File: config.mk
export PLATFORM = ihp-sg13g2
export DESIGN_NAME = uart_config_responder
export DESIGN_NICKNAME = d
export VERILOG_FILES = /design/src/rtl/uart_pkg.sv /design/src/rtl/uart_timeout_counter.sv /design/src/rtl/uart_config_responder.sv
export SDC_FILE = /design/constraint.sdc
export NUM_CORES = 1
export LEC_CHECK = 0
export ABC_CLOCK_PERIOD_IN_PS = 1300
export BUFFER_PORTS_ARGS = -buffer_cell sg13g2_buf_2
export CAP_MARGIN = 0
export CORE_ASPECT_RATIO = 0.8
export CORE_MARGIN = 24
export CORE_UTILIZATION = 51
export CTS_BUF_LIST = sg13g2_buf_16
export DETAILED_ROUTE_END_ITERATION = 10
export PLACE_DENSITY = 0.77
export SLEW_MARGIN = 20
export SYNTH_ARGS = -nofsm -noshare
export SYNTH_HDL_FRONTEND = slang
export SYNTH_SLANG_ARGS = --single-unit
File: constraint.sdc
create_clock -name clk_i -period 1.3 [get_ports clk_i]
set_input_delay 0.195 -clock clk_i [delete_from_list [all_inputs] [get_ports clk_i]]
set_output_delay 0.195 -clock clk_i [all_outputs]
set_load 0.03 [all_outputs]
File: src/rtl/uart_pkg.sv
// uart_pkg: shared UART link-configuration constants, config layout and packet helpers.
// Used by both sides of the configuration handshake (responder and initiator).
// Contents:
//   SYN_CHAR / ACKN_CHAR   handshake bytes
//   ID_*                   configuration packet identifiers
//   CLK_HZ / TIMEOUT_10MS  system clock and 10 ms handshake wait limit
//   uart_cfg_t             6-bit active configuration {width, parity, stop}
//   assemble_packet / packet_id / packet_option  packet build and field extract
package uart_pkg;

    localparam logic [7:0] SYN_CHAR  = 8'h16;
    localparam logic [7:0] ACKN_CHAR = 8'hFF;

    localparam logic [1:0] ID_END    = 2'b00;
    localparam logic [1:0] ID_WIDTH  = 2'b01;
    localparam logic [1:0] ID_PARITY = 2'b10;
    localparam logic [1:0] ID_STOP   = 2'b11;

    localparam int CLK_HZ       = 50_000_000;
    localparam int TIMEOUT_10MS = CLK_HZ / 100;

    localparam int CFG_W = 6;

    // Field order fixes the config_o bit layout: [5:4] width, [3:2] parity, [1:0] stop.
    typedef struct packed {
        logic [1:0] width;
        logic [1:0] parity;
        logic [1:0] stop;
    } uart_cfg_t;

    function automatic logic [7:0] assemble_packet(input logic [1:0] id, input logic [1:0] option);
        return {4'b0000, option, id};
    endfunction

    function automatic logic [1:0] packet_id(input logic [7:0] pkt);
        return pkt[1:0];
    endfunction

    function automatic logic [1:0] packet_option(input logic [7:0] pkt);
        return pkt[3:2];
    endfunction

endpackage

File: src/rtl/uart_timeout_counter.sv
// uart_timeout_counter: cycle counter that flags expiry after LIMIT counted cycles.
// Ports:
//   clk_i    in   system clock
//   rst_n_i  in   asynchronous active-low reset
//   clear    in   synchronous clear to 0 (takes priority over enable)
//   enable   in   count one per cycle while high
//   expired  out  high while enabled and the count equals LIMIT
module uart_timeout_counter
    import uart_pkg::*;
#(
    parameter int LIMIT = TIMEOUT_10MS
) (
    input  logic clk_i,
    input  logic rst_n_i,
    input  logic clear,
    input  logic enable,
    output logic expired
);

    localparam int W = $clog2(LIMIT + 1);

    logic [W-1:0] count;

    always_ff @(posedge clk_i or negedge rst_n_i) begin
        if (!rst_n_i)
            count <= '0;
        else if (clear)
            count <= '0;
        else if (enable && !expired)
            count <= count + W'(1);
    end

    // Saturates at LIMIT so a caller that ignores expiry never sees a wrap.
    assign expired = enable && (count == W'(LIMIT));

endmodule

File: src/rtl/uart_config_responder.sv
// uart_config_responder: responder side of the UART link-configuration handshake.
// Detects a run of SYN bytes, asks the host for permission, acknowledges, then
// accepts width/parity/stop/END packets (each acknowledged) and commits the new
// configuration on END.
// Ports:
//   clk_i, rst_n_i              clock, asynchronous active-low reset
//   rx_valid_i, rx_data_i       receiver byte strobe / byte (RX FIFO head outside IDLE)
//   rx_fifo_empty_i             RX FIFO empty
//   rx_fifo_read_o              RX FIFO pop
//   tx_fifo_full_i              TX FIFO full
//   tx_fifo_write_o, tx_data_o  TX FIFO push / byte
//   tx_done_i                   transmitter finished a frame
//   enable_config_receive_i     host allows remote configuration
//   request_ack_i               host accepts the pending request
//   config_req_slv_o            request pending (interrupt source)
//   config_o                    active config {width, parity, stop}
//   config_valid_o              config_o updated strobe
//   config_error_o              handshake timeout strobe
//   busy_o                      handshake in progress
module uart_config_responder
    import uart_pkg::*;
#(
    parameter int         SYN_NUMBER     = 3,
    parameter int         TIMEOUT_CYCLES = TIMEOUT_10MS,
    parameter logic [7:0] SYN            = SYN_CHAR,
    parameter logic [7:0] ACKN           = ACKN_CHAR
) (
    input  logic             clk_i,
    input  logic             rst_n_i,
    input  logic             rx_valid_i,
    input  logic [7:0]       rx_data_i,
    input  logic             rx_fifo_empty_i,
    output logic             rx_fifo_read_o,
    input  logic             tx_fifo_full_i,
    output logic             tx_fifo_write_o,
    output logic [7:0]       tx_data_o,
    input  logic             tx_done_i,
    input  logic             enable_config_receive_i,
    input  logic             request_ack_i,
    output logic             config_req_slv_o,
    output logic [CFG_W-1:0] config_o,
    output logic             config_valid_o,
    output logic             config_error_o,
    output logic             busy_o
);

    typedef enum logic [2:0] {
        IDLE,
        REQ,
        SEND_ACK,
        WAIT_TX,
        WAIT_PKT,
        DONE
    } state_t;

    localparam int SCW = $clog2(SYN_NUMBER + 1);

    state_t         state;
    logic [SCW-1:0] syn_cnt;
    uart_cfg_t      active;
    uart_cfg_t      shadow;
    logic           end_seen;
    logic           timing;
    logic           timed_out;
    logic           push;
    logic           pop;

    // Only REQ and WAIT_PKT are time-limited; every other state holds the counter
    // cleared, so it always starts from 0 on entry to either of them.
    assign timing = (state == REQ) || (state == WAIT_PKT);

    uart_timeout_counter #(
        .LIMIT(TIMEOUT_CYCLES)
    ) u_timeout (
        .clk_i   (clk_i),
        .rst_n_i (rst_n_i),
        .clear   (!timing),
        .enable  (timing),
        .expired (timed_out)
    );

    assign push = (state == SEND_ACK) && !tx_fifo_full_i;
    assign pop  = (state == WAIT_PKT) && !rx_fifo_empty_i;

    always_ff @(posedge clk_i or negedge rst_n_i) begin
        if (!rst_n_i) begin
            state    <= IDLE;
            syn_cnt  <= '0;
            active   <= '0;
            shadow   <= '0;
            end_seen <= 1'b0;
        end else begin
            case (state)
                IDLE: begin
                    if (!enable_config_receive_i)
                        syn_cnt <= '0;
                    else if (rx_valid_i) begin
                        if (rx_data_i != SYN)
                            syn_cnt <= '0;
                        else if (syn_cnt == SCW'(SYN_NUMBER - 1)) begin
                            syn_cnt <= '0;
                            shadow  <= active;
                            state   <= REQ;
                        end else
                            syn_cnt <= syn_cnt + SCW'(1);
                    end
                end
                // An ack arriving in the timeout cycle still wins.
                REQ: begin
                    if (request_ack_i)
                        state <= SEND_ACK;
                    else if (timed_out)
                        state <= IDLE;
                end
                SEND_ACK: begin
                    if (push)
                        state <= WAIT_TX;
                end
                WAIT_TX: begin
                    if (tx_done_i)
                        state <= end_seen ? DONE : WAIT_PKT;
                end
                WAIT_PKT: begin
                    if (pop) begin
                        case (packet_id(rx_data_i))
                            ID_WIDTH:  shadow.width  <= packet_option(rx_data_i);
                            ID_PARITY: shadow.parity <= packet_option(rx_data_i);
                            ID_STOP:   shadow.stop   <= packet_option(rx_data_i);
                            ID_END:    end_seen      <= 1'b1;
                        endcase
                        state <= SEND_ACK;
                    end else if (timed_out) begin
                        // Shadow is simply abandoned; it is reloaded from active on the next request.
                        end_seen <= 1'b0;
                        state    <= IDLE;
                    end
                end
                DONE: begin
                    active   <= shadow;
                    end_seen <= 1'b0;
                    state    <= IDLE;
                end
                default: state <= IDLE;
            endcase
        end
    end

    assign config_o         = active;
    assign busy_o           = state != IDLE;
    assign config_req_slv_o = state == REQ;
    assign tx_fifo_write_o  = push;
    assign tx_data_o        = (state == SEND_ACK) ? ACKN : 8'h00;
    assign rx_fifo_read_o   = pop;
    assign config_valid_o   = state == DONE;
    assign config_error_o   = timed_out && (((state == REQ) && !request_ack_i) ||
                                            ((state == WAIT_PKT) && rx_fifo_empty_i));

endmodule

==> flow_metrics.tcl, run 1 <==
set metrics [dict create \
    die_y_um 125.4 \
    pin_count 36 \
    drive_gt1_share_pct 20.21 \
    final_cell_mix "buf_2, dfrbpq_1, nor2_1" \
    setup_tns_ps 0 \
    root_buffer "buf_16" \
    worst_r2r_startpoint "state[2]$_DFFE_PN0P_" \
    fillers 343 \
    route.detailed.vias_per_inst 6.260 \
    min_period_ps 1248 \
    drt_iter0_markers 103 \
    die_w_um 144.8 \
    irDropWorstVdd_uv 7484 \
    drv_slew 0 \
    grtUsagemetal4_pct 0 \
    core_area_um2 6929 \
    final_antenna_net_count 0 \
    cap_viol_max_count 0 \
    max_freq_mhz 801.0 \
    synthCells 239 \
    swShare_pct 27.17 \
    first_pass_iters 4 \
    synthTopCellsByArea "dfrbpq_1, nor2_1, o21ai_1" \
    synth_area_um2 3819 \
    crit_start "u_timeout.count[2]$_DFFE_PN0P_" \
    setup.worst_path.end "config_error_o" \
    p_leak_uw 0.1723 \
    cp_max_fo 6 \
    fin_crit_sh_pct 96.03 \
    setup_viol 0 \
    antenna_found_initial 0 \
    post-route-drc-count 0 \
    power_frac_seq_pct 43.5 \
    n_antenna_cell 0 \
    clk_pin_slew_ps 20 \
    clk_path_buf_depth 2 \
    yosysTopAreaCell "dfrbpq_1" \
    clkLatencyLatePin_ps 160 \
    num_vias 1828 \
    maxSlewHeadroom_pct 87.85 \
    syn-num-nets 255 \
    synth_cell_types 33 \
    htreeDepth 3 \
    worstSetupPathType "flop to output port" \
    grt_use_total_pct 5.829 \
    wl_per_cell_um 25.77 \
    dp_hpwl_um 5686 \
    grt_max_degree 9 \
    grt_pass1_vias 1896 \
    hold_viol 0 \
    layout_commonest_cell "buf_2" \
    n_tap_cell 0 \
    cts.sinks 37 \
    cp_data_arrival_time_ps 1050 \
    grt_pass1_wl_um 11990 \
    start_kind "flop" \
    fin_skew_ps 5.018 \
    r2r_slack_ps 140 \
    rsz0062_at_grt "true" \
    worstSetupEndpointType "output port" \
    synth-seq-area-share_pct 47.46 \
    fin_nets 307 \
    die_area_um2 18150 \
    r2r_end "shadow[1]$_DFFE_PN0P_" \
    use_metal2_pct 14.41 \
    cts_buffers 9 \
    grt-busiest-layer "Metal2" \
    cts_tree "done" \
    worst_slew_pin_slew_ps 304.6 \
    synth.top_cell.area_share_pct 47.46 \
    power.internal_uw 3133 \
    reg2reg_depth 5 \
    yosysWarningCount 1 \
    place_congestion 0.5736 \
    ys_seq_elements 37 \
    num_rows 19 \
    syn2layout_area_growth_pct 20.81 \
    worstHoldPathType "input port to flop" \
    combPwrFrac_pct 24.1 \
    power.share.clock_pct 32.4 \
    overflow 0 \
    placed_cells 279 \
    drt_wl_total_um 7525 \
    gr-usage-metal3_pct 9.505 \
    instances_no_fill 292 \
    drv_fanout 0 \
    status "completed" \
    p_switching_uw 1169 \
    power.density_nw_per_um2 932.3 \
    avgSynthCellArea_um2 15.98 \
    start_util_pct 55.12 \
    crit_required_ps 1110 \
    port_buffers 35 \
]
## final cells by class
cell class / count / area [um2] / area share [%]
clock buffers: 9 / 408.2 / 8.848
clock inverters: 3 / 16.33 / 0.3539
inverters: 16 / 88.91 / 1.927
multi-input cells: 172 / 1814 / 39.32
flip-flops and latches: 37 / 1814 / 39.32
repair buffers: 55 / 471.7 / 10.22
## timing repair
item | CTS | global route
endpoints found under the setup margin | 1 | 10
pin swaps | 1 | 2
hold endpoints to repair | 0 | 0
setup buffers | 0 | 1
hold buffers | 0 | 0
gates resized for setup | 0 | 4
## cells by family after synthesis
kind of cell | Yosys count | share of synthesized area (%)
and+or+nand+nor | 114 | 28.41
AOI/OAI and AO/OA | 38 | 10.45
DFF | 37 | 47.46
buffers and inverters | 30 | 5.416
xor gates and xnor gates | 13 | 4.941
muxes | 7 | 3.326
## per-stage QoR
step | area, um2 | total power [uW] | hold slack, ps | util (%) | worst slack, ps
floorplan | 3819 | 2556 | 276.5 | - | 101.9
global placement | 4162 | 2880 | 285.9 | 60.07 | 181.7
detailed placement | 4162 | 2909 | 290.2 | 60.07 | 129.4
CTS | 4587 | 4316 | 181.1 | 66.20 | 7.223
global route | 4614 | 4472 | 183.4 | 66.59 | -29.32
finish | 4614 | 4302 | 189.2 | 66.59 | 51.58
## synthesized netlist by cell type
cell type  number
buf_1           8
nor2_2          1
buf_4           1
nand3b_1        2
nand4_1         8
and3_1          2
inv_1          15
nand2_1        14
nand2b_1       10
and2_1          4
buf_2           5
nor2b_2         1
mux2_1          7
a21oi_1         5
nor4_2          3
dfrbpq_1       37
or2_1           2
a221oi_1        7
inv_2           1
xor2_1          3
a22oi_1         5
o21ai_1        19
nor2b_1         8
or3_1           1
xnor2_1        10
nor4_1          4
nor3_1         12
a21o_1          2
or4_1           2
nand2b_2        1
and4_1          5
nand3_1         6
nor2_1         28
## power by group through the flow
stage | combinational, uW | sequential [uW] | clock (uW)
after floorplan | 640 | 1920 | 0
after global placement | 1010 | 1870 | 0
after detailed placement | 1030 | 1880 | 0
after CTS | 1040 | 1870 | 1410
after global routing | 1130 | 1890 | 1450
final | 1030 | 1870 | 1390
## registers in the layout, summed over array words and instances, names as in the netlist
signal,count
u_timeout.count,19
config_o,6
shadow,6
state,3
syn_cnt,2
end_seen,1
## metal layers
layer | wire (um) | up-vias
Metal5 | 0 | -
Metal4 | 162 | 0
Metal3 | 3434 | 34
Metal2 | 3928 | 831
Metal1 | - | 963
## critical path, cell delays in order, from the launching register on
cell      delay [ps]
dfrbpq_1         230
nor4_2           170
nand4_1          200
nor2_2           100
and2_1            90
buf_2            110
## worst min path at each step
stage | start | endpoint | slack (ps) | depth (start not counted)
after CTS | tx_fifo_full_i | state[0]$_DFFE_PN0P_ | 180 | 2
after global routing | tx_fifo_full_i | state[0]$_DFFE_PN0P_ | 180 | 2
final | tx_fifo_full_i | state[0]$_DFFE_PN0P_ | 190 | 2
after detailed placement | config_o[4]$_DFFE_PN0P_ | config_o[4]$_DFFE_PN0P_ | 290 | 2
after global placement | config_o[4]$_DFFE_PN0P_ | config_o[4]$_DFFE_PN0P_ | 290 | 2
after floorplan | tx_fifo_full_i | state[0]$_DFFE_PN0P_ | 280 | 1
Note: power is estimated with default switching activity, not from simulation.
==> run 2, diff against run 1 <==
- CORE_UTILIZATION: 51 -> 57
- PLACE_DENSITY: 0.77 -> 0.85
==> run 2 against run 1 <==
Routed wire length up 2.2%. Worst hold slack improved by 22 ps. Design area shrank 0.24%. Sequential share of layout area is 0.17 points higher. Cell count fell by 1.4%. Largest power group unchanged.
==> flow_metrics.tcl, run 2 (synthesized netlist as in run 1, its figures left out) <==
set metrics [dict create \
    grt_max_degree 9 \
    layout_commonest_cell "buf_2" \
    worstSetupPathType "flop to output port" \
    status "completed" \
    cts_resized 0 \
    worstHoldPathType "input port to flop" \
    grt_pass1_wl_um 11840 \
    fillers 250 \
    setup_viol 0 \
    post-cts-setup-buffers 0 \
    clk_path_buf_depth 2 \
    port_buffers 35 \
    post-route-drc-count 0 \
    core_area_um2 6205 \
    fin_skew_ps 2.573 \
    maxSlewHeadroom_pct 87.72 \
    setup.worst_path.end "config_error_o" \
    clk_pin_slew_ps 20 \
    n_antenna_cell 0 \
    overflow 0 \
    worst_r2r_startpoint "u_timeout.count[2]$_DFFE_PN0P_" \
    die_area_um2 16910 \
    die_w_um 139.5 \
    crit_start "u_timeout.count[2]$_DFFE_PN0P_" \
    largest_reg_flops 19 \
    dp_hpwl_um 5535 \
    die_y_um 121.2 \
    place_congestion 0.5555 \
    worstSetupEndpointType "output port" \
    grt_pass1_vias 1842 \
    htreeDepth 3 \
    num_rows 18 \
    setup_tns_ps 0 \
    crit_required_ps 1110 \
    drive_gt1_share_pct 21.18 \
    dp_slack_ps 99.37 \
    root_buffer "buf_16" \
    placed_area_um2 4146 \
    max_freq_mhz 815.2 \
    fin_area_um2 4603 \
    start_util_pct 61.55 \
    grt_use_total_pct 6.353 \
    route.detailed.vias_per_inst 6.639 \
    reg2reg_depth 4 \
    worst_slew_pin_slew_ps 307.8 \
    antenna_found_initial 0 \
    wl_per_cell_um 26.71 \
    final_antenna_net_count 0 \
    layout_setup_ws_ps 73.26 \
    fin_nets 303 \
    irDropWorstVdd_uv 8514 \
    num_vias 1912 \
    cp_max_fo 6 \
    syn2layout_area_growth_pct 20.52 \
    first_pass_iters 4 \
    n_tap_cell 0 \
    cap_viol_max_count 0 \
    cts.sinks 37 \
    drt_wl_total_um 7693 \
    cp_data_arrival_time_ps 1030 \
    r2r_slack_ps 120 \
    final_cell_mix "buf_2, dfrbpq_1, nor2_1" \
    clkLatencyLatePin_ps 160 \
    cts_hold_buf 0 \
    post-route-util_pct 74.18 \
    cts_buffers 9 \
    drt_iter0_markers 104 \
    hold_viol 0 \
    cts_tree "done" \
    drv_slew 0 \
    fin_crit_sh_pct 94.36 \
    power.density_nw_per_um2 936.1 \
    top_register "u_timeout.count" \
    pin_count 36 \
    start_kind "flop" \
    whs_ps 210.8 \
    drv_fanout 0 \
    min_period_ps 1227 \
    p_leak_uw 0.1352 \
    r2r_end "u_timeout.count[14]$_DFFE_PN0P_" \
]
## run 2: layout make-up
class,count,area [um2],area share (%)
multi-input combinational,172,1820,39.53
sequential,37,1818,39.50
timing repair buffer,51,451.8,9.815
clock buffer,9,408.2,8.869
inverter,16,88.91,1.931
clock inverter,3,16.33,0.3547
## run 2: how the worst min path moves through the flow
stage / from / endpoint / cells past startpoint
2_1_floorplan: tx_fifo_full_i / state[0]$_DFFE_PN0P_ / 1
3_3_place_gp: config_o[5]$_DFFE_PN0P_ / config_o[5]$_DFFE_PN0P_ / 2
3_5_place_dp: config_o[5]$_DFFE_PN0P_ / config_o[5]$_DFFE_PN0P_ / 2
4_1_cts: tx_fifo_full_i / state[0]$_DFFE_PN0P_ / 2
5_1_grt: tx_fifo_full_i / state[0]$_DFFE_PN0P_ / 2
6_report: tx_fifo_full_i / state[0]$_DFFE_PN0P_ / 2
## run 2: layer usage
layer	share of wire, %	wire length, um	GRT usage, %
Metal2	52	4014	16.28
Metal4	3.2	246	0.08465
Metal3	45	3433	9.915
Metal5	0	0	0
## run 2: power by group
group / internal [uW] / switching, uW
combinational: 360 / 688
clock: 1010 / 382
sequential: 1760 / 104
## run 2: stage by stage
stage / instances / power (uW)
floorplan: 239 / 2556
global placement: 276 / 2871
detailed placement: 276 / 2881
CTS: 288 / 4291
global route: 288 / 4465
finish: 288 / 4309
## run 2: critical path: stages, from the launching register on
cell and delay [ps]:
dfrbpq_1 230, nor4_2 180, nand4_1 170, nor2_2 90, and2_1 100, buf_2 110
